This run uses the IHP SG13G2 PDK with a modified .lib file. The gates' delay, capacitance and power values were changed, so the results differ from those of the original IHP SG13G2. The other PDK files (.lef, .gds, wire RC) are unchanged.

## src/rtl/board_level_data_pkg.sv

```systemverilog
`default_nettype none
// ============================================================================
//  Package     : board_level_data_pkg
//  Description : Symbol type codes, IDLE symbol and the item-to-symbol
//                encoder shared by the lane transmitter and receiver decoder.
//                A symbol is {type[1:0], payload}. Only DATA carries a payload.
//                The payload is carried at MAX_DW bits so the encoder can
//                serve any DATA_WIDTH below that. Callers keep the low
//                DATA_WIDTH bits.
//  Revision    : 1.0 - initial release
// ============================================================================
package board_level_data_pkg;

  localparam int unsigned MAX_DW = 32;

  typedef enum logic [1:0] {
    SYM_IDLE  = 2'b00,
    SYM_DATA  = 2'b01,
    SYM_START = 2'b10,
    SYM_END   = 2'b11
  } sym_type_e;

  typedef struct packed {
    sym_type_e               kind;
    logic [MAX_DW-1:0]       payload;
  } sym_t;

  localparam sym_t IDLE_SYM = '{kind: SYM_IDLE, payload: '0};

  // START takes priority when an item is flagged as both start and end.
  function automatic sym_t encode_sym(input logic fs, input logic fe,
                                      input logic [MAX_DW-1:0] d);
    sym_t r;
    r = IDLE_SYM;
    if (fs) begin
      r.kind = SYM_START;
    end else if (fe) begin
      r.kind = SYM_END;
    end else begin
      r.kind    = SYM_DATA;
      r.payload = d;
    end
    return r;
  endfunction

endpackage
`default_nettype wire

```

## src/rtl/board_level_data_sync_fifo.sv

```systemverilog
`default_nettype none
// ============================================================================
//  Module      : board_level_data_sync_fifo
//  Description : Single-clock FIFO. Head word is read from the flop array at
//                the read pointer, so a word written in cycle t is visible at
//                the head from t+1. Pushes while full and pops while empty are
//                ignored. The count is one bit wider than the pointers, so
//                full and empty are never ambiguous.
//  Ports       : clk, rst (sync, active-high)
//                push_i, wdata_i[WIDTH]   write side
//                pop_i, rdata_o[WIDTH]    read side (rdata_o = head)
//                full_o, empty_o, count_o occupancy
//  Revision    : 1.0 - initial release
// ============================================================================
module board_level_data_sync_fifo #(
  parameter int WIDTH = 8,
  parameter int DEPTH = 16
) (
  input  logic                       clk,
  input  logic                       rst,
  input  logic                       push_i,
  input  logic [WIDTH-1:0]           wdata_i,
  input  logic                       pop_i,
  output logic [WIDTH-1:0]           rdata_o,
  output logic                       full_o,
  output logic                       empty_o,
  output logic [$clog2(DEPTH):0]     count_o
);

  localparam int AW = $clog2(DEPTH);
  localparam int CW = AW + 1;

  logic [WIDTH-1:0] mem_q [DEPTH];
  logic [AW-1:0]    wr_ptr_q, wr_ptr_d;
  logic [AW-1:0]    rd_ptr_q, rd_ptr_d;
  logic [CW-1:0]    count_q,  count_d;
  logic             w_push, w_pop;

  assign full_o  = (count_q == CW'(DEPTH));
  assign empty_o = (count_q == '0);
  assign count_o = count_q;
  assign rdata_o = mem_q[rd_ptr_q];

  assign w_push = push_i && !full_o;
  assign w_pop  = pop_i  && !empty_o;

  // Pointers wrap naturally because DEPTH is a power of two.
  always_comb begin
    wr_ptr_d = wr_ptr_q;
    rd_ptr_d = rd_ptr_q;
    count_d  = count_q;
    if (w_push) wr_ptr_d = wr_ptr_q + AW'(1);
    if (w_pop)  rd_ptr_d = rd_ptr_q + AW'(1);
    case ({w_push, w_pop})
      2'b10:   count_d = count_q + CW'(1);
      2'b01:   count_d = count_q - CW'(1);
      default: count_d = count_q;
    endcase
  end

  always_ff @(posedge clk) begin
    if (rst) begin
      wr_ptr_q <= '0;
      rd_ptr_q <= '0;
      count_q  <= '0;
    end else begin
      wr_ptr_q <= wr_ptr_d;
      rd_ptr_q <= rd_ptr_d;
      count_q  <= count_d;
    end
  end

  // Storage needs no reset; only words below count are ever observed.
  always_ff @(posedge clk) begin
    if (w_push) mem_q[wr_ptr_q] <= wdata_i;
  end

endmodule
`default_nettype wire

```

## src/rtl/board_level_data_transmitter_lanes.sv

```systemverilog
`default_nettype none
// ============================================================================
//  Module      : board_level_data_transmitter_lanes
//  Description : Buffers tagged frame items, encodes each into a SYM_W-bit
//                symbol and serialises it MSB first over LANES wires, one
//                beat per bit_tick. IDLE is sent whenever the buffer is
//                empty at a symbol boundary.
//  Ports       : clk, rst (sync, active-high)
//                bit_tick                 advance serialiser one beat
//                frame_start, frame_end   item markers (data ignored)
//                data[DATA_WIDTH], we     item write
//                full, overflow (sticky)  buffer status
//                serial_data[LANES]       current beat, lane LANES-1 = MSBs
//                sym_align                first beat of a symbol
//                level, almost_full       only with BOARD_LEVEL_TX_LEVEL_EN
//  Config      : `define BOARD_LEVEL_TX_LEVEL_EN adds the level/almost_full
//                occupancy ports.
//  Revision    : 1.0 - initial release
// ============================================================================
module board_level_data_transmitter_lanes
  import board_level_data_pkg::*;
#(
  parameter int DATA_WIDTH = 6,
  parameter int LANES      = 1,
  parameter int FIFO_DEPTH = 16,
  parameter int AF_THRESH  = 12
) (
  input  logic                  clk,
  input  logic                  rst,
  input  logic                  bit_tick,
  input  logic                  frame_start,
  input  logic                  frame_end,
  input  logic [DATA_WIDTH-1:0] data,
  input  logic                  we,
  output logic                  full,
  output logic                  overflow,
  output logic [LANES-1:0]      serial_data,
  output logic                  sym_align
`ifdef BOARD_LEVEL_TX_LEVEL_EN
  ,
  output logic [$clog2(FIFO_DEPTH+1)-1:0] level,
  output logic                  almost_full
`endif
);

  localparam int SYM_W = DATA_WIDTH + 2;
  localparam int BEATS = SYM_W / LANES;
  localparam int BW    = (BEATS > 1) ? $clog2(BEATS) : 1;
  localparam int CW    = $clog2(FIFO_DEPTH) + 1;

  if ((SYM_W % LANES) != 0) begin : g_check_lanes
    $error("LANES must divide DATA_WIDTH+2");
  end

  logic [SYM_W-1:0]      shift_q, shift_d;
  logic [BW-1:0]         beat_q,  beat_d;
  logic                  overflow_q, overflow_d;

  logic                  w_empty;
  logic [SYM_W-1:0]      w_head;
  logic [CW-1:0]         w_count;
  logic                  w_boundary;
  logic                  w_pop;
  sym_t                  w_enc;
  logic [SYM_W-1:0]      w_sym;
  logic [MAX_DW-DATA_WIDTH-1:0] w_pad_unused;

  // Stored item layout is {frame_start, frame_end, data}.
  board_level_data_sync_fifo #(
    .WIDTH (SYM_W),
    .DEPTH (FIFO_DEPTH)
  ) u_fifo (
    .clk     (clk),
    .rst     (rst),
    .push_i  (we),
    .wdata_i ({frame_start, frame_end, data}),
    .pop_i   (w_pop),
    .rdata_o (w_head),
    .full_o  (full),
    .empty_o (w_empty),
    .count_o (w_count)
  );

  // The last beat's tick is the symbol boundary: it pops and reloads.
  assign w_boundary = bit_tick && (beat_q == BW'(BEATS - 1));
  assign w_pop      = w_boundary && !w_empty;

  assign w_enc        = encode_sym(w_head[SYM_W-1], w_head[SYM_W-2],
                                   MAX_DW'(w_head[DATA_WIDTH-1:0]));
  assign w_sym        = {w_enc.kind, w_enc.payload[DATA_WIDTH-1:0]};
  assign w_pad_unused = w_enc.payload[MAX_DW-1:DATA_WIDTH];

  always_comb begin
    shift_d    = shift_q;
    beat_d     = beat_q;
    overflow_d = overflow_q | (we & full);
    if (bit_tick) begin
      if (w_boundary) begin
        beat_d  = '0;
        shift_d = w_pop ? w_sym : SYM_W'(IDLE_SYM);
      end else begin
        beat_d  = beat_q + BW'(1);
        shift_d = shift_q << LANES;
      end
    end
  end

  always_ff @(posedge clk) begin
    if (rst) begin
      shift_q    <= '0;
      beat_q     <= '0;
      overflow_q <= 1'b0;
    end else begin
      shift_q    <= shift_d;
      beat_q     <= beat_d;
      overflow_q <= overflow_d;
    end
  end

  assign serial_data = shift_q[SYM_W-1 -: LANES];
  assign sym_align   = (beat_q == '0);
  assign overflow    = overflow_q;

`ifdef BOARD_LEVEL_TX_LEVEL_EN
  assign level       = ($clog2(FIFO_DEPTH+1))'(w_count);
  assign almost_full = (w_count >= CW'(AF_THRESH));
`else
  logic w_count_unused;
  assign w_count_unused = ^w_count;
`endif

endmodule
`default_nettype wire

```

## config.mk

```make
export PLATFORM = ihp-sg13g2
export DESIGN_NAME = board_level_data_transmitter_lanes
export DESIGN_NICKNAME = d
export VERILOG_FILES = /design/src/rtl/board_level_data_pkg.sv /design/src/rtl/board_level_data_sync_fifo.sv /design/src/rtl/board_level_data_transmitter_lanes.sv
export SDC_FILE = /design/constraint.sdc
export NUM_CORES = 1
export LEC_CHECK = 0
export BUFFER_PORTS_ARGS = -buffer_cell sg13g2_buf_4
export CAP_MARGIN = 20
export CELL_PAD_IN_SITES_DETAIL_PLACEMENT = 1
export CELL_PAD_IN_SITES_GLOBAL_PLACEMENT = 2
export CORE_ASPECT_RATIO = 0.8
export CORE_MARGIN = 20
export CORE_UTILIZATION = 30
export DETAILED_ROUTE_END_ITERATION = 8
export LIB_FILES = /design/modified/sg13g2_stdcell_typ_1p20V_25C.lib
export PLACE_DENSITY = 0.6
export SYNTH_ARGS = -nofsm -noshare
export SYNTH_HDL_FRONTEND = slang
export SYNTH_HIERARCHICAL = 1
export SYNTH_SLANG_ARGS = --single-unit
```

## constraint.sdc

```tcl
create_clock -name clk -period 1.35 [get_ports clk]
set_input_delay 0.0675 -clock clk [delete_from_list [all_inputs] [get_ports clk]]
set_output_delay 0.0675 -clock clk [all_outputs]
set_load 0.005 [all_outputs]
```

## ihp-sg13g2_excerpts/config.mk

```make
# Excerpt of ihp-sg13g2/config.mk
# A value set with ?= is a default, which the design's own settings replace.
export DONT_USE_CELLS += \
sg13g2_lgcp_1 \
sg13g2_sighold \
sg13g2_slgcp_1 \
sg13g2_dfrbp_2
export CORE_MARGIN ?= 17.5
export PLACE_DENSITY ?= 0.65
export MIN_ROUTING_LAYER    ?= Metal2
export MAX_ROUTING_LAYER    ?= Metal5
```

## ihp-sg13g2_excerpts/tech.lef

```lef
# Excerpt of ihp-sg13g2/lef/sg13g2_tech.lef
LAYER Metal1
  TYPE ROUTING ;
  DIRECTION HORIZONTAL ;
  PITCH 0.42 ;
  WIDTH 0.16 ;
END Metal1
LAYER Metal2
  TYPE ROUTING ;
  DIRECTION VERTICAL ;
  PITCH 0.48 ;
  WIDTH 0.20 ;
END Metal2
LAYER Metal3
  TYPE ROUTING ;
  DIRECTION HORIZONTAL ;
  PITCH 0.42 ;
  WIDTH 0.20 ;
END Metal3
LAYER Metal4
  TYPE ROUTING ;
  DIRECTION VERTICAL ;
  PITCH 0.48 ;
  WIDTH 0.20 ;
END Metal4
LAYER Metal5
  TYPE ROUTING ;
  DIRECTION HORIZONTAL ;
  PITCH 0.42 ;
  WIDTH 0.20 ;
END Metal5
# Excerpt of ihp-sg13g2/lef/sg13g2_stdcell.lef
SITE CoreSite
  CLASS CORE ;
  SIZE 0.48 BY 3.78 ;
END CoreSite
```

## ihp-sg13g2_excerpts/setRC.tcl

```tcl
# Excerpt of ihp-sg13g2/setRC.tcl
# kohm/um and pF/um, for estimates until the routed wires are extracted.
set_layer_rc -layer Metal2 -resistance 2.53519E-03 -capacitance 1.69121E-04
set_layer_rc -layer Metal3 -resistance 1.54329E-03 -capacitance 1.82832E-04
set_layer_rc -layer Metal4 -resistance 6.31424E-04 -capacitance 1.66454E-04
set_layer_rc -layer Metal5 -resistance 6.84051E-04 -capacitance 8.57431E-05
set_wire_rc -signal -resistance 2.07259E-03 -capacitance 1.73072E-04
set_wire_rc -clock -resistance 2.48603E-03 -capacitance 1.44812E-04
```

## ihp-sg13g2_excerpts/modified/cells.lib

```liberty
/* modified .lib: these are not the original PDK's values */
/* Excerpt of the modified library that the flow read. Cells: for some kinds of gate, the type with
   the most instances after synthesis (run 1). It also covers part of the worst setup path after
   synthesis (run 1). Some of that path's arcs have their delay table, with only the index points
   near the path's slews and loads. Where several tables fit an arc's edges, the slowest sets its
   delay; tables that set no delay on this path are left out. Further tables are examples, with
   their first few index points only. Other cells, attributes and tables are omitted. */
/* /design/modified/sg13g2_stdcell_typ_1p20V_25C.lib (modified) */
library (sg13g2_stdcell_typ_1p20V_25C) {
  delay_model : table_lookup;
  capacitive_load_unit (1,pf);
  leakage_power_unit : "1pW";
  time_unit : "1ns";
  voltage_unit : "1V";
  nom_voltage : 1.2;
  power_lut_template (POWER_7x7ds1) {
    variable_1 : input_transition_time;
    variable_2 : total_output_net_capacitance;
  }
  lu_table_template (TIMING_DELAY_7x7ds1) {
    variable_1 : input_net_transition;
    variable_2 : total_output_net_capacitance;
  }
  power_lut_template (passive_POWER_7x1ds1) {
    variable_1 : input_transition_time;
  }
  cell (sg13g2_a21oi_1) {
    area : 9.072;
    cell_leakage_power : 78.9891;
    pin (Y) {
      direction : "output";
      function : "!((A1*A2)+B1)";
    }
    pin (A1) {
      direction : "input";
      capacitance : 0.00325503;
    }
    pin (A2) {
      direction : "input";
      capacitance : 0.00329345;
    }
    pin (B1) {
      direction : "input";
      capacitance : 0.00310855;
    }
  }
  cell (sg13g2_a22oi_1) {
    area : 10.8486;
    pin (Y) {
      direction : "output";
      function : "!((A1*A2)+(B1*B2))";
      timing () {
        related_pin : "B1";
        timing_sense : negative_unate;
        timing_type : combinational;
        when : "(A1 * !A2)";
        cell_rise (TIMING_DELAY_7x7ds1) {
          index_1 ("0.0186, 0.0966");
          index_2 ("0.001, 0.0234");
          values ( \
            "0.0507409, 0.168464", \
            "0.0779583, 0.200452" \
          );
        }
      }
    }
    pin (A1) {
      direction : "input";
      capacitance : 0.0033519;
    }
    pin (A2) {
      direction : "input";
      capacitance : 0.00334335;
    }
    pin (B1) {
      direction : "input";
      capacitance : 0.0032809;
    }
    pin (B2) {
      direction : "input";
      capacitance : 0.00325662;
    }
  }
  cell (sg13g2_and3_1) {
    area : 12.7008;
    cell_leakage_power : 146.662;
    pin (X) {
      direction : "output";
      function : "(A*B*C)";
      timing () {
        related_pin : "A";
        timing_sense : positive_unate;
        timing_type : combinational;
        cell_rise (TIMING_DELAY_7x7ds1) {
          index_1 ("0.0186, 0.0966");
          index_2 ("0.001, 0.0234, 0.039");
          values ( \
            "0.0656273, 0.120821, 0.152914", \
            "0.088841, 0.144407, 0.17671" \
          );
        }
      }
    }
    pin (A) {
      direction : "input";
      capacitance : 0.00273858;
    }
    pin (B) {
      direction : "input";
      capacitance : 0.00271556;
    }
    pin (C) {
      direction : "input";
      capacitance : 0.00272428;
    }
  }
  cell (sg13g2_buf_2) {
    area : 9.072;
    pin (X) {
      direction : "output";
      function : "A";
      timing () {
        related_pin : "A";
        timing_sense : positive_unate;
        timing_type : combinational;
        cell_rise (TIMING_DELAY_7x7ds1) {
          index_1 ("0.0186, 0.0966");
          index_2 ("0.0468, 0.078, 0.1296");
          values ( \
            "0.102224, 0.137673, 0.195954", \
            "0.133426, 0.168836, 0.227076" \
          );
        }
      }
    }
    pin (A) {
      direction : "input";
      capacitance : 0.00240972;
    }
  }
  cell (sg13g2_buf_8) {
    area : 23.5872;
    cell_leakage_power : 526.444;
    pin (X) {
      direction : "output";
      function : "A";
      internal_power () {
        related_pin : "A";
        rise_power (POWER_7x7ds1) {
          index_1 ("0.0186, 0.0966, 0.174");
          index_2 ("0.001, 0.1872");
          values ( \
            "0.067538, 0.0752622", \
            "0.0662076, 0.0715525", \
            "0.0670389, 0.0704338" \
          );
        }
      }
    }
    pin (A) {
      direction : "input";
      capacitance : 0.00788052;
    }
  }
  cell (sg13g2_dfrbpq_1) {
    area : 48.9888;
    cell_leakage_power : 694.302;
    pin (Q) {
      direction : "output";
      function : "IQ";
      timing () {
        related_pin : "CLK";
        timing_sense : non_unate;
        timing_type : rising_edge;
        cell_rise (TIMING_DELAY_7x7ds1) {
          index_1 ("0.0186, 0.0966");
          index_2 ("0.001, 0.0234");
          values ( \
            "0.157875, 0.223772", \
            "0.195822, 0.262299" \
          );
        }
      }
    }
    pin (CLK) {
      direction : "input";
      capacitance : 0.00326822;
      internal_power () {
        rise_power (passive_POWER_7x1ds1) {
          index_1 ("0.0186, 0.0966, 0.174");
          values ( \
            "0.0151341, 0.0146049, 0.0146411" \
          );
        }
      }
    }
    pin (D) {
      direction : "input";
      capacitance : 0.00167515;
    }
    pin (RESET_B) {
      direction : "input";
      capacitance : 0.00600226;
    }
    ff (IQ,IQN) {
      clear : "RESET_B'";
      clocked_on : "CLK";
      next_state : "D";
    }
  }
  cell (sg13g2_inv_1) {
    area : 5.4432;
    cell_leakage_power : 50.4026;
    pin (Y) {
      direction : "output";
      function : "!(A)";
      timing () {
        related_pin : "A";
        timing_sense : negative_unate;
        timing_type : combinational;
        cell_rise (TIMING_DELAY_7x7ds1) {
          index_1 ("0.0186, 0.0966, 0.174");
          index_2 ("0.001, 0.0234");
          values ( \
            "0.0217986, 0.0899907", \
            "0.0422234, 0.135022", \
            "0.0524269, 0.170692" \
          );
        }
      }
    }
    pin (A) {
      direction : "input";
      capacitance : 0.0029248;
    }
  }
  cell (sg13g2_mux2_1) {
    area : 18.144;
    cell_leakage_power : 152.73;
    pin (X) {
      direction : "output";
      function : "(!S*A0)+(S*A1)";
      internal_power () {
        related_pin : "S";
        rise_power (POWER_7x7ds1) {
          index_1 ("0.0186, 0.0966");
          index_2 ("0.001, 0.0234, 0.039");
          values ( \
            "0.0157936, 0.0164558, 0.0165037", \
            "0.0156346, 0.0162633, 0.0163649" \
          );
        }
      }
    }
    pin (A0) {
      direction : "input";
      capacitance : 0.00280836;
    }
    pin (A1) {
      direction : "input";
      capacitance : 0.00291346;
    }
    pin (S) {
      direction : "input";
      capacitance : 0.00510081;
    }
  }
  cell (sg13g2_mux4_1) {
    area : 38.1024;
    pin (X) {
      direction : "output";
      function : "(A0*(!S0*!S1))+(A1*(S0*!S1))+(A2*(!S0*S1))+(A3*(S0*S1))";
      timing () {
        related_pin : "S0";
        timing_sense : negative_unate;
        timing_type : combinational;
        when : "(A2 * !A3 * S1)";
        cell_fall (TIMING_DELAY_7x7ds1) {
          index_1 ("0.0966, 0.174");
          index_2 ("0.001, 0.0234, 0.039");
          values ( \
            "0.173477, 0.233271, 0.263118", \
            "0.192167, 0.251896, 0.281419" \
          );
        }
      }
    }
    pin (A0) {
      direction : "input";
      capacitance : 0.00281022;
    }
    pin (A1) {
      direction : "input";
      capacitance : 0.00278734;
    }
    pin (A2) {
      direction : "input";
      capacitance : 0.00280886;
    }
    pin (A3) {
      direction : "input";
      capacitance : 0.00287124;
    }
    pin (S0) {
      direction : "input";
      capacitance : 0.00833127;
    }
    pin (S1) {
      direction : "input";
      capacitance : 0.00506823;
    }
  }
  cell (sg13g2_nand2_1) {
    area : 7.2576;
    cell_leakage_power : 55.247;
    pin (Y) {
      direction : "output";
      function : "!(A*B)";
      timing () {
        related_pin : "B";
        timing_sense : negative_unate;
        timing_type : combinational;
        cell_fall (TIMING_DELAY_7x7ds1) {
          index_1 ("0.0186, 0.0966, 0.174");
          index_2 ("0.001, 0.0234");
          values ( \
            "0.0238414, 0.087159", \
            "0.0405922, 0.112241", \
            "0.0503004, 0.133524" \
          );
        }
      }
    }
    pin (A) {
      direction : "input";
      capacitance : 0.00291479;
    }
    pin (B) {
      direction : "input";
      capacitance : 0.0030079;
    }
  }
  cell (sg13g2_nor2_1) {
    area : 7.2576;
    cell_leakage_power : 53.9003;
    pin (Y) {
      direction : "output";
      function : "!(A+B)";
    }
    pin (A) {
      direction : "input";
      capacitance : 0.00264539;
    }
    pin (B) {
      direction : "input";
      capacitance : 0.00253958;
    }
  }
  cell (sg13g2_nor4_2) {
    area : 21.7728;
    pin (Y) {
      direction : "output";
      function : "!(A+B+C+D)";
      timing () {
        related_pin : "C";
        timing_sense : negative_unate;
        timing_type : combinational;
        cell_rise (TIMING_DELAY_7x7ds1) {
          index_1 ("0.0186, 0.0966");
          index_2 ("0.001, 0.0468");
          values ( \
            "0.079596, 0.31886", \
            "0.100194, 0.341587" \
          );
        }
      }
    }
    pin (A) {
      direction : "input";
      capacitance : 0.00501023;
    }
    pin (B) {
      direction : "input";
      capacitance : 0.00497393;
    }
    pin (C) {
      direction : "input";
      capacitance : 0.00493469;
    }
    pin (D) {
      direction : "input";
      capacitance : 0.00481455;
    }
  }
  cell (sg13g2_o21ai_1) {
    area : 9.072;
    cell_leakage_power : 165.898;
    pin (Y) {
      direction : "output";
      function : "!((A1+A2)*B1)";
      timing () {
        related_pin : "A1";
        timing_sense : negative_unate;
        timing_type : combinational;
        cell_rise (TIMING_DELAY_7x7ds1) {
          index_1 ("0.0186, 0.0966");
          index_2 ("0.001, 0.0234, 0.039");
          values ( \
            "0.0568153, 0.190083, 0.281336", \
            "0.0810461, 0.217627, 0.309121" \
          );
        }
      }
    }
    pin (A1) {
      direction : "input";
      capacitance : 0.00384357;
    }
    pin (A2) {
      direction : "input";
      capacitance : 0.00380828;
    }
    pin (B1) {
      direction : "input";
      capacitance : 0.00365898;
    }
  }
  cell (sg13g2_or3_2) {
    area : 14.5152;
    cell_leakage_power : 138.012;
    pin (X) {
      direction : "output";
      function : "(A+B+C)";
      timing () {
        related_pin : "A";
        timing_sense : positive_unate;
        timing_type : combinational;
        cell_rise (TIMING_DELAY_7x7ds1) {
          index_1 ("0.0186, 0.0966");
          index_2 ("0.001, 0.0468, 0.078");
          values ( \
            "0.0610643, 0.121463, 0.157483", \
            "0.0969609, 0.157939, 0.193855" \
          );
        }
      }
    }
    pin (A) {
      direction : "input";
      capacitance : 0.00240469;
    }
    pin (B) {
      direction : "input";
      capacitance : 0.00234503;
    }
    pin (C) {
      direction : "input";
      capacitance : 0.00222894;
    }
  }
  cell (sg13g2_tiehi) {
    area : 7.2576;
    cell_leakage_power : 49.9368;
    pin (L_HI) {
      direction : "output";
      function : "1";
    }
  }
  cell (sg13g2_xnor2_1) {
    area : 14.5152;
    cell_leakage_power : 210.348;
    pin (Y) {
      direction : "output";
      function : "!(A^B)";
      timing () {
        related_pin : "A";
        timing_sense : non_unate;
        timing_type : combinational;
        cell_rise (TIMING_DELAY_7x7ds1) {
          index_1 ("0.0186, 0.0966");
          index_2 ("0.001, 0.0234, 0.039");
          values ( \
            "0.0407971, 0.139811, 0.20726", \
            "0.0614534, 0.163937, 0.231659" \
          );
        }
      }
    }
    pin (A) {
      direction : "input";
      capacitance : 0.00460987;
    }
    pin (B) {
      direction : "input";
      capacitance : 0.00417241;
    }
  }
}
```

The following results are with the modified .lib, not the original.
==> Word level (Yosys, flattened, before mapping) <==
Memories as Yosys holds them, arrays and structs flattened. A register that Yosys moved wholly into a read port is not among the register bits.
Cells that the tools add are included.
{ "word_totals": {"regBits": 25, "ram_bits": 128, "inputBits": 12, "out_inout_bits": 4, "wordCells": 39, "memories": 1} }
{ "mem_list": {"columns": ["name", "words", "width", "rd", "rd_ports_with_merged_regs", "write_ports", "line", "rtl"], "rows": [
  ["u_fifo.mem_q", 16, 8, 1, 1, 1, "board_level_data_sync_fifo.sv:33", "logic [WIDTH-1:0] mem_q [DEPTH];"]
]} }
{ "op_classes": {"add_sub_neg": 5, "n_eq_ne": 4, "muxes": 12, "n_bitwise": 2, "n_reduce_logical": 9} }
{ "op_table": {"columns": ["op", "n"], "rows": [
  ["two-way mux 8 bit", 2],
  ["two-way mux 6 bit", 2],
  ["one-hot mux 5 bit (2 select lines)", 1],
  ["adder 4 x 1 -> 4 bit (second input constant)", 2],
  ["two-way mux 4 bit", 2],
  ["adder 5 x 1 -> 5 bit (second input constant)", 1],
  ["== test 5 bit (second input constant)", 1],
  ["logical NOT 5 bit", 1],
  ["subtractor 5 x 1 -> 5 bit (second input constant)", 1],
  ["logical AND 1 bit", 4],
  ["two-way mux 2 bit", 2],
  ["adder 3 x 1 -> 3 bit (second input constant)", 1],
  ["== test 3 bit (second input constant)", 1],
  ["logical NOT 3 bit", 1],
  ["two-way mux 3 bit", 1],
  ["== test 2 x 1 -> 1 bit (second input constant)", 1],
  ["== test 2 bit (second input constant)", 1],
  ["logical NOT 1 bit", 2],
  ["two-way mux 1 bit", 2],
  ["nonzero test 2 bit", 1],
  ["AND 1 bit", 1],
  ["OR 1 bit", 1]
]} }

==> Logic depth before layout (Yosys ltp) <==
Gate-level depths: netlist (run 1).
{ "depth": {"depth_word": 6, "ltp_mapped": 10, "depth_no_buf": 7} }

==> Hierarchy <==
Netlist (run 1), hierarchy kept.
{ "by_module_without_submodules": {"columns": ["mod", "instances", "cells_each", "area_per_inst_um2", "seq_area_each_um2"], "rows": [
  ["board_level_data_sync_fifo", 1, 493, 12816.2, 7103.4],
  ["board_level_data_transmitter_lanes", 1, 67, 1168.5, 587.9]
]} }

==> Worst setup path before layout (run 1) <==
Ideal clock, no wire load.
{ "synth_timing": {"path_type": "register to register", "startpoint": "register (tool-made name)", "endpoint": "register shift_q[1]", "setup_ns": 0.133, "t_arrival_ns": 1.092, "required_ns": 1.217, "setup_slack_ns": 0.125, "path_stages_with_launch": 9, "n_path_buf": 2, "synth_period_minus_slack_ns": 1.225, "cell_sequence": "dfrbpq_1 buf_1 buf_2 mux4_1 a22oi_1 nand2_1 nor3_2 a21oi_1 nor4_2"} }
{ "synth_rtl": {"columns": ["item", "line", "rtl"], "rows": [
  ["end signal, assigned", "board_level_data_transmitter_lanes.sv:114", "shift_q <= shift_d;"],
  ["end, declared", "board_level_data_transmitter_lanes.sv:55", "logic [SYM_W-1:0] shift_q, shift_d;"]
]} }

==> The excerpt's cells in the synthesized netlist (run 1) <==
{ "synth_cell_usage": {"columns": ["cell_type", "n", "total_area_um2"], "rows": [
  ["dfrbpq_1", 157, 7691.2],
  ["mux2_1", 121, 2195.4],
  ["mux4_1", 32, 1219.3],
  ["nor2_1", 25, 181.4],
  ["a21oi_1", 21, 190.5],
  ["buf_8", 19, 448.2],
  ["a22oi_1", 18, 195.3],
  ["nand2_1", 17, 123.4],
  ["nor4_2", 9, 196.0],
  ["inv_1", 9, 49.0],
  ["buf_2", 7, 63.5],
  ["o21ai_1", 7, 63.5],
  ["xnor2_1", 5, 72.6],
  ["and3_1", 5, 63.5],
  ["or3_2", 2, 29.0],
  ["tiehi", 2, 14.5],
  ["other types (21)", 104, 1188.4],
  ["all cells", 560, 13984.7]
]} }

==> Worst setup path after synthesis (run 1), arc by arc <==
Ideal clock, no wire load.
{ "synth_path_start": {"path_type": "register to register", "launch_clk_at_ns": 0.0000} }
{ "synth_arcs": {"columns": ["cell_type", "pins", "edge_in_out", "in_slew_ns", "fanout", "output_load_pF", "arc_delay_ns"], "rows": [
  ["dfrbpq_1", "CLK -> Q", "rise -> rise", 0.0000, 1, 0.0021, 0.1521],
  ["buf_1", "A -> X", "rise -> rise", 0.0216, 5, 0.0265, 0.1016],
  ["buf_2", "A -> X", "rise -> rise", 0.0942, 10, 0.0993, 0.1919],
  ["mux4_1", "S0 -> X", "rise -> fall", 0.1703, 1, 0.0031, 0.1970],
  ["a22oi_1", "B1 -> Y", "fall -> rise", 0.0300, 1, 0.0031, 0.0660],
  ["nand2_1", "B -> Y", "rise -> fall", 0.0606, 3, 0.0102, 0.0607],
  ["nor3_2", "B -> Y", "fall -> rise", 0.0508, 6, 0.0198, 0.1391],
  ["a21oi_1", "A2 -> Y", "rise -> fall", 0.1391, 1, 0.0049, 0.0910],
  ["nor4_2", "C -> Y", "fall -> rise", 0.0552, 1, 0.0017, 0.0927]
]} }
{ "synth_capture": {"t_arrival_ns": 1.0919, "required_ns": 1.2168, "setup_slack_ns": 0.1249} }

The following results are with the modified .lib, not the original.
==> qor.csv, run 1 <==
metric;value;unit
outcome;complete, but fails checks;
failing checks;max-fanout violations;
CTS buffer count;49;
PnR Total Power;18.7;mW
clock share of power;43.7;%
H-Tree Depth;5;
CP Max Fanout;8;
final worst setup slack;108;ps
Slew headroom;75.8;%
final wirelength;26000;um
initial antenna violation count;0;
Tmin final;1240;ps
Max VDD drop;0.0111;V
Yosys reg bits;157;
most frequent cells in the layout;dfrbpq_1 (157), tiehi (157), mux2_1 (121);
RSZ-0062 raised after global routing;false;
Top delay family on crit path;buffers and inverters;
fraction of layout cells with a size suffix above 1;14.3;%
fmax;805;MHz
Sequential Power Share;50.7;%
final-layout fill cell count;3007;
startpoint class of the critical path;flop;
Worst Setup End Kind;flop;
register area;7690;um^2
Antenna Nets Post-Route;0;
CP peak stage delay;200;ps
via count;4611;
Cell Area, Synth;14000;um^2
Cell variety after synth;37;
Power Density;1130;nW/um^2
FF-to-FF setup slack;110;ps
Seq/Total Area, Yosys;55.0;%
Post-Synthesis Cells;560;
CP max stage cell;mux4_1;
largest family of logic cells by synthesized area;multiplexers;
Leak;1610;nW
vias in the first global route;5293;
Post-route DRC;0;
Final nets;800;
Critical Path AT;1380;ps
Starting Density;30.7;%
worst-margin pin slew;606;ps
dpl ws;-11.9;ps
die height;233;um
Final setup viols;0;
Placeable Area;45500;um^2
max-fanout violation count;1;
area growth from synthesis to layout;18.9;%
clock latency on the worst-skew pair;280;ps
max-cap viol count;0;
XOR/XNOR Fraction of Synth Area;0.727;%
Sw Share;11.2;%
compound-gate portion of the synthesized area;3.59;%
hold violation count in the final report;0;
Min Hold Slack;57.6;ps
postcts setup bufs;0;
antenna fix cells;0;
DR pass1 iterations;4;
internal power;16.6;mW
crit path kind;flop to flop;
combinational power share;5.6;%
Post-synth top flop;dfrbpq_1;
simple-gate share of the synthesized area;8.01;%
synth warn;4;
pins over their slew limit;0;
global-route wire length before repair;39700;um
Hold Crit Class;primary input to flop;
Tcrit/Tclk final;92.0;%
Root Driver;buf_8;
TritonCTS Sinks;157;
largest net degree at the start of global routing;17;
vias per cell;5.84;
Buf/Inv on CP;3;
total gr overflow;0;
die area;65600;um^2
Port Buf Inserts;15;
TritonCTS clock tree;built;
CP Cell Sequence;buf_4 > mux4_1 > a22oi_1 > buf_2 > nand2_1 > nor3_2 > buf_8 > a21oi_1 > nor4_2;
Worst EP required;1490;ps
mux cell area share after synthesis;25.6;%
Avg Synthesized Cell Area;25.0;um^2
tap cell count;0;
area occupied by multi-input gates;5300;um^2
Die W;281;um
P_sw;2.09;mW
Avg WL per Cell;33.0;um
Rows;50;
number of DRC markers in iteration 0;151;
clk_skew;4.80;ps
clock buffer depth;3;
Reg clk slew, reported paths;20;ps
number of I/O pins;16;
detailed placement HPWL;18900;um
Total Routing Usage GR;5.34;%
gpl congestion;0.462;
## cell type report
class	count	area share [%]
Sequential cell	157	46.3
Multi-Input combinational cell	327	31.9
Clock buffer	52	9.31
Tie cell	157	6.85
Timing Repair Buffer	86	5.39
Inverter	10	0.338
## synth_stat cells, drive strengths merged, types with 3 or more instances
master	instances	area share, %
a22oi	18	1.4
or3	4	0.39
nand4	10	0.78
dfrbpq	157	55
mux4	32	8.7
o21ai	7	0.45
and3	5	0.45
nor2	26	1.4
a21o	3	0.27
nor4	10	1.5
nor2b	8	0.52
nand2	17	0.88
nor3	11	0.82
nand3	10	0.65
xnor2	5	0.52
buf	63	6.5
inv	10	0.40
mux2	129	17
a21oi	22	1.5
## cell families after synthesis
| logic type | Yosys count |
|---|---|
| flip-flops | 157 |
| multiplexers | 161 |
| AND/OR/NAND/NOR | 109 |
| other | 2 |
| AO/OA/AOI/OAI | 50 |
| buffers and inverters | 74 |
| XOR/XNOR | 7 |
## stage by stage
step | util, % | cell area [um^2] | cells | TNS (ps)
3_3_place_gp | 33.0 | 15000 | 733 | 0
5_1_grt | 36.5 | 16600 | 789 | 0
6_report | 36.5 | 16600 | 789 | 0
4_1_cts | 36.5 | 16600 | 789 | 0
3_5_place_dp | 33.0 | 15000 | 733 | -11.9
2_1_floorplan | - | 15100 | 715 | 0
## repair_timing
| item | CTS | global route |
|---|---|---|
| endpoints found under the setup margin | 0 | 5 |
| endpoints found under the hold margin | 9 | 0 |
| resized for setup | 0 | 1 |
| hold buffers | 4 | 0 |
## final timing paths
check | from | end | cells after the start
worst max-delay path | flop | shift_q[4] | 9
worst min register to register | shift_q[0] | shift_q[0] | 2
worst max register to register | flop | shift_q[4] | 9
worst min-delay path | we | u_fifo/count_o[2] | 4
## worst register-to-register path: cells and delay by family (launching register included)
family	cells	stage delay, ps
simple gates	3	230
flops	1	170
compound gates	2	220
mux	1	200
buf+inv	3	290
## power groups by stage
stage | sequential (mW) | clock [mW] | combinational, mW
after floorplan | 9.49 | 0 | 0.905
after global placement | 9.53 | 0 | 1.04
after detailed placement | 9.55 | 0 | 1.05
after CTS | 9.49 | 8.27 | 1.07
after global routing | 9.52 | 8.49 | 1.14
final | 9.48 | 8.17 | 1.06
## sequential cells by signal, indices dropped and copies added (netlist names), named ones only
register         flops
u_fifo/mem_q       128
u_fifo/rd_ptr_q      4
beat_q               3
u_fifo/wr_ptr_q      4
overflow             1
shift_q              8
u_fifo/count_o       5
## metal layers
metal   track usage (%)  wire length (um)  up-vias
Metal1                -                 -     2478
Metal2             12.0             13300     2119
Metal3             9.58             12700       14
Metal4                0                66        0
Metal5                0                 0        -
(Power assumes the default switching activity.)
==> run 2, diff against run 1 <==
Settings changed: BUFFER_PORTS_ARGS -buffer_cell sg13g2_buf_4 to -buffer_cell sg13g2_buf_2.
The following results are with the modified .lib, not the original.
==> qor.csv, run 2 (synthesis results as in run 1) <==
metric;value;unit;change
outcome;complete, but fails checks;;
failing checks;max-fanout violations;;
Worst EP required;1500;ps;about the same
vias in the first global route;5448;;+2.9%
pins over their slew limit;0;;unchanged
vias per cell;5.93;;+1.4%
Placeable Area;45500;um^2;unchanged
CTS buffer count;49;;unchanged
fmax;806;MHz;+0.11%
Reg with most FFs;u_fifo/mem_q;;
Starting Density;30.7;%;unchanged
TritonCTS clock tree;built;;
antenna fix cells;0;;unchanged
CP max stage cell;dfrbpq_1;;
Avg WL per Cell;33.1;um;+0.60%
CP peak stage delay;210;ps;about the same
detailed placement HPWL;19000;um;+0.26%
Hold Crit Class;primary input to flop;;
die height;233;um;unchanged
total gr overflow;0;;unchanged
Root Driver;buf_8;;
PnR Total Power;18.8;mW;+0.25%
number of DRC markers in iteration 0;164;;+8.6%
clk_skew;6.25;ps;+1.45 ps
Final nets;805;;+0.63%
tap cell count;0;;unchanged
worst-margin pin slew;508;ps;-98.2 ps
gpl congestion;0.463;;+0.13%
die area;65600;um^2;unchanged
startpoint class of the critical path;flop;;
hold violation count in the final report;0;;unchanged
Metal4 wire length;282;um;+330%
Leak;1620;nW;+0.47%
most frequent cells in the layout;tiehi (157), dfrbpq_1 (156), mux2_1 (121);;
Post-route DRC;0;;unchanged
CP Max Fanout;6;;-2
crit path kind;flop to flop;;
Tcrit/Tclk final;91.9;%;-0.10 points
WL Metal2;13300;um;about the same
Rows;50;;unchanged
Routed Metal3 length;12800;um;+0.77%
DP Cell Count;725;;-1.1%
Die W;281;um;unchanged
Tmin final;1240;ps;-1.36 ps
Slew headroom;79.7;%;+3.9 points
max-cap viol count;0;;unchanged
final-layout fill cell count;2975;;-1.1%
H-Tree Depth;5;;unchanged
Max VDD drop;0.00979;V;-12%
fraction of layout cells with a size suffix above 1;13.7;%;-0.59 points
Worst Setup End Kind;flop;;
clock buffer depth;3;;unchanged
TritonCTS Sinks;157;;unchanged
Final setup viols;0;;unchanged
Reg clk slew, reported paths;20;ps;about the same
max-fanout violation count;1;;unchanged
global-route wire length before repair;40100;um;+1.0%
Port Buf Inserts;15;;unchanged
via count;4706;;+2.1%
Power Density;1130;nW/um^2;+0.27%
clock latency on the worst-skew pair;280;ps;about the same
final wirelength;26300;um;+1.2%
area growth from synthesis to layout;18.9;%;about the same
Critical Path AT;1390;ps;about the same
largest net degree at the start of global routing;17;;unchanged
R2R cell count;8;;-1
initial antenna violation count;0;;unchanged
Largest register FFs;128;;unchanged
Non-Filler Instances;794;;+0.63%
Util after Layout;36.5;%;about the same
hold depth;3;;-1
number of I/O pins;16;;unchanged
Total Routing Usage GR;5.40;%;+0.062 points
setup tns final;0;ps;unchanged
RSZ-0062 raised after global routing;false;;
DR pass1 iterations;4;;unchanged
CP Cell Sequence;buf_2 > mux4_1 > a22oi_1 > nand2_1 > nor3_2 > buf_8 > a21oi_1 > nor4_2;;
commonest non-fill, non-tap cell in the layout;tiehi;;
Antenna Nets Post-Route;0;;unchanged
## run 2: final timing paths
kind | startpoint | endpoint | slack, ps
setup / recovery | flop | shift_q[2] | 110
setup reg to reg | flop | shift_q[2] | 110
hold reg to reg | overflow | overflow | 270
hold / removal | data[3] | u_fifo/mem_q[4][3] | 100
## run 2: per-layer routing
metal   global-route usage [%]  vias to the layer above  part of all wire [%]
Metal1                       -                     2503                     -
Metal2                    12.3                     2170                    50
Metal5                       0                        -                     0
Metal3                    9.57                       33                    49
Metal4                  0.0529                        0                   1.1
## run 2: critical path, delay by kind of cell, from the launching register on
family	cells	cell delay [ps]
AO/OA/AOI/OAI	2	210
flip-flops	1	210
buffers and inverters	2	220
AND/OR/NAND/NOR	3	260
multiplexers	1	210
## run 2: layout make-up
type	count	area [um^2]	area share, %
inverter	10	56.2	0.338
sequential	157	7690	46.3
timing repair buffer	91	880	5.29
clock buffer	52	1550	9.31
tie	157	1140	6.85
multi-input combinational	327	5310	31.9
## run 2: where the power goes
part | internal [mW] | switching, mW | total, mW
Sequential | 9.35 | 0.142 | 9.49
Clock | 6.56 | 1.64 | 8.20
Combinational | 0.707 | 0.354 | 1.06
Total | 16.6 | 2.14 | 18.8
## run 2: through the flow
step           hold slack [ps]  area [um^2]  setup slack [ps]
2_1_floorplan              123        15100               125
3_3_place_gp               204        14800              61.3
3_5_place_dp               211        14800              48.4
4_1_cts                   71.9        16500              39.2
5_1_grt                   96.7        16600              5.45
6_report                  97.0        16600               109
## run 2: repair_timing
action	4_1_cts	5_1_grt
setup buffers	0	6
hold buffers	11	0
hold endpoints to repair	18	0
setup endpoints to repair	0	35
resized for setup	0	3
==> run 3, diff against run 2 <==
Settings changed: ABC_AREA from default to 1, PLACE_DENSITY 0.6 to 0.66.
The following results are with the modified .lib, not the original.
==> qor.csv, run 3 <==
metric;value;unit;change
tap cell count;0;;unchanged
crit path kind;flop to flop;;
register area;7690;um^2;about the same
vias in the first global route;7095;;+30%
Tmin final;1190;ps;-49.1 ps
startpoint class of the critical path;flop;;
Cell variety after synth;29;;-22%
Max VDD drop;0.0184;V;+87%
most frequent cells in the layout;nand2_1 (189), o21ai_1 (181), tiehi (157);;
final-layout fill cell count;3265;;+9.7%
Slew headroom;86.2;%;+6.4 points
Non-Filler Instances;1192;;+50%
final wirelength;29800;um;+13%
top post-synthesis cells by count;nand2_1 (191), o21ai_1 (181), dfrbpq_1 (157);;
Yosys top cell by area;dfrbpq_1;;
die area;66000;um^2;+0.54%
RSZ-0062 raised after global routing;false;;
TritonCTS clock tree;built;;
pins over their slew limit;0;;unchanged
Post-route DRC;0;;unchanged
die height;234;um;+0.26%
CP Max Fanout;8;;+2
initial antenna violation count;0;;unchanged
DR pass1 iterations;4;;unchanged
Placeable Area;45700;um^2;+0.40%
vias per cell;5.35;;-9.8%
Post-Synthesis Cells;915;;+63%
PnR Total Power;18.7;mW;-0.29%
worst-margin pin slew;347;ps;-161 ps
most frequent cell after synthesis;nand2_1;;
fmax;839;MHz;+4.1%
largest net degree at the start of global routing;17;;unchanged
via count;6372;;+35%
Final nets;1203;;+49%
failing checks;max-fanout violations;;
gpl congestion;0.455;;-1.8%
clock latency on the worst-skew pair;280;ps;about the same
Reg clk slew, reported paths;20;ps;about the same
DP Cell Count;1129;;+56%
Final setup viols;0;;unchanged
Worst Setup End Kind;flop;;
Avg Synthesized Cell Area;15.4;um^2;-38%
Cell Area, Synth;14100;um^2;+0.64%
Largest register FFs;128;;unchanged
clock buffer depth;3;;unchanged
synth warn;4;;unchanged
Avg WL per Cell;25.0;um;-25%
TritonCTS Sinks;157;;unchanged
Root Driver;buf_8;;
Die W;282;um;+0.27%
Total Routing Usage GR;6.11;%;+0.71 points
Seq/Total Area, Yosys;54.6;%;-0.35 points
Leak;1540;nW;-4.6%
setup tns final;0;ps;unchanged
Power Density;1070;nW/um^2;-4.8%
Tcrit/Tclk final;88.3;%;-3.6 points
antenna fix cells;0;;unchanged
detailed placement HPWL;23100;um;+22%
outcome;complete, but fails checks;;
top cells by area, synth;dfrbpq_1 (55%), o21ai_1 (12%), nand2_1 (9.8%);;
fraction of layout cells with a size suffix above 1;12.7;%;-1.1 points
area occupied by multi-input gates;5290;um^2;-0.44%
Hold Crit Class;primary input to flop;;
max-fanout violation count;1;;unchanged
Port Buf Inserts;15;;unchanged
Antenna Nets Post-Route;0;;unchanged
max-cap viol count;0;;unchanged
Post-synth top flop;dfrbpq_1;;
area growth from synthesis to layout;23.7;%;
Reg with most FFs;u_fifo/mem_q;;
global-route wire length before repair;46700;um;+16%
number of DRC markers in iteration 0;211;;+29%
hold violation count in the final report;0;;unchanged
Worst EP required;1500;ps;about the same
total gr overflow;0;;unchanged
Critical Path AT;1340;ps;-50 ps
Starting Density;30.8;%;+0.073 points
H-Tree Depth;5;;unchanged
Yosys reg bits;157;;unchanged
CTS buffer count;49;;unchanged
number of I/O pins;16;;unchanged
post-synth top area share;54.6;%;-0.35 points
commonest non-fill, non-tap cell in the layout;nand2_1;;
Rows;50;;unchanged
clk_skew;5.88;ps;-0.369 ps
-- run 3: cell count changes after synthesis, sizes merged, moves of 31 or more --
cell    delta
nand3     +68
inv       +88
mux4      -32
nand2    +194
nand2b    +31
o21ai    +174
mux2     -127
-- run 3: layout make-up --
type / instances / area share [%]
Timing Repair Buffer: 123 / 6.79
Sequential cell: 157 / 44.2
Inverter: 98 / 3.21
Clock buffer: 52 / 8.89
Tie cell: 157 / 6.55
Multi-Input combinational cell: 605 / 30.4
-- run 3: through the flow --
stage	utilization (%)	cell area [um^2]	hold WS (ps)	setup WS (ps)
floorplan	-	15200	123	283
global placement	34.2	15700	218	85.7
detailed placement	34.2	15700	219	80.0
CTS	38.0	17400	24.3	67.6
global route	38.1	17400	39.5	24.2
finish	38.1	17400	35.6	158
-- run 3: cell families after synthesis --
family                 count (synthesis)  synth area share [%]
AND/OR/NAND/NOR                      365                  21.7
AO/OA/AOI/OAI                        236                  15.3
flip-flops                           157                  54.6
buffers and inverters                151                  7.80
XOR/XNOR                               2                 0.206
multiplexers                           2                 0.258
other                                  2                 0.103
-- run 3: what timing repair did --
action | 4_1_cts | 5_1_grt
hold endpoints to repair | 21 | 0
hold buffers | 10 | 0
gates resized for setup | 0 | 7
setup buffers | 0 | 1
setup endpoints to repair | 0 | 14
-- run 3: critical path, stage by stage, from the launching register on --
cell and delay, ps:
dfrbpq_1 220, nor2_2 60, nand3_1 40, nand2_2 80, nor2_2 90, inv_4 50
nor2_2 110, inv_4 50, nor2_2 70, buf_8 80, buf_1 120, nand2_1 50
o21ai_1 30
-- run 3: per-layer routing --
metal / global-route usage [%] / routed length, um / vias up / part of all wire [%]
Metal4: 0 / 177 / 0 / 0.59
Metal1: - / - / 3519 / -
Metal2: 13.1 / 14500 / 2813 / 49
Metal5: 0 / 0 / - / 0
Metal3: 11.5 / 15100 / 40 / 51
-- run 3: final timing paths --
kind | from | to | slack [ps] | cells past startpoint
max | u_fifo/count_o[2] | u_fifo/mem_q[15][0] | 160 | 12
min | we | overflow | 40 | 5
max reg2reg | u_fifo/count_o[2] | u_fifo/mem_q[15][0] | 160 | 12
min reg2reg | u_fifo/mem_q[10][2] | u_fifo/mem_q[10][2] | 270 | 2
-- run 3: where the power goes --
part           switching, mW  internal (mW)  total [mW]
registers              0.156           9.37        9.52
clock network           1.67           6.56        8.23
logic                  0.492          0.460       0.952
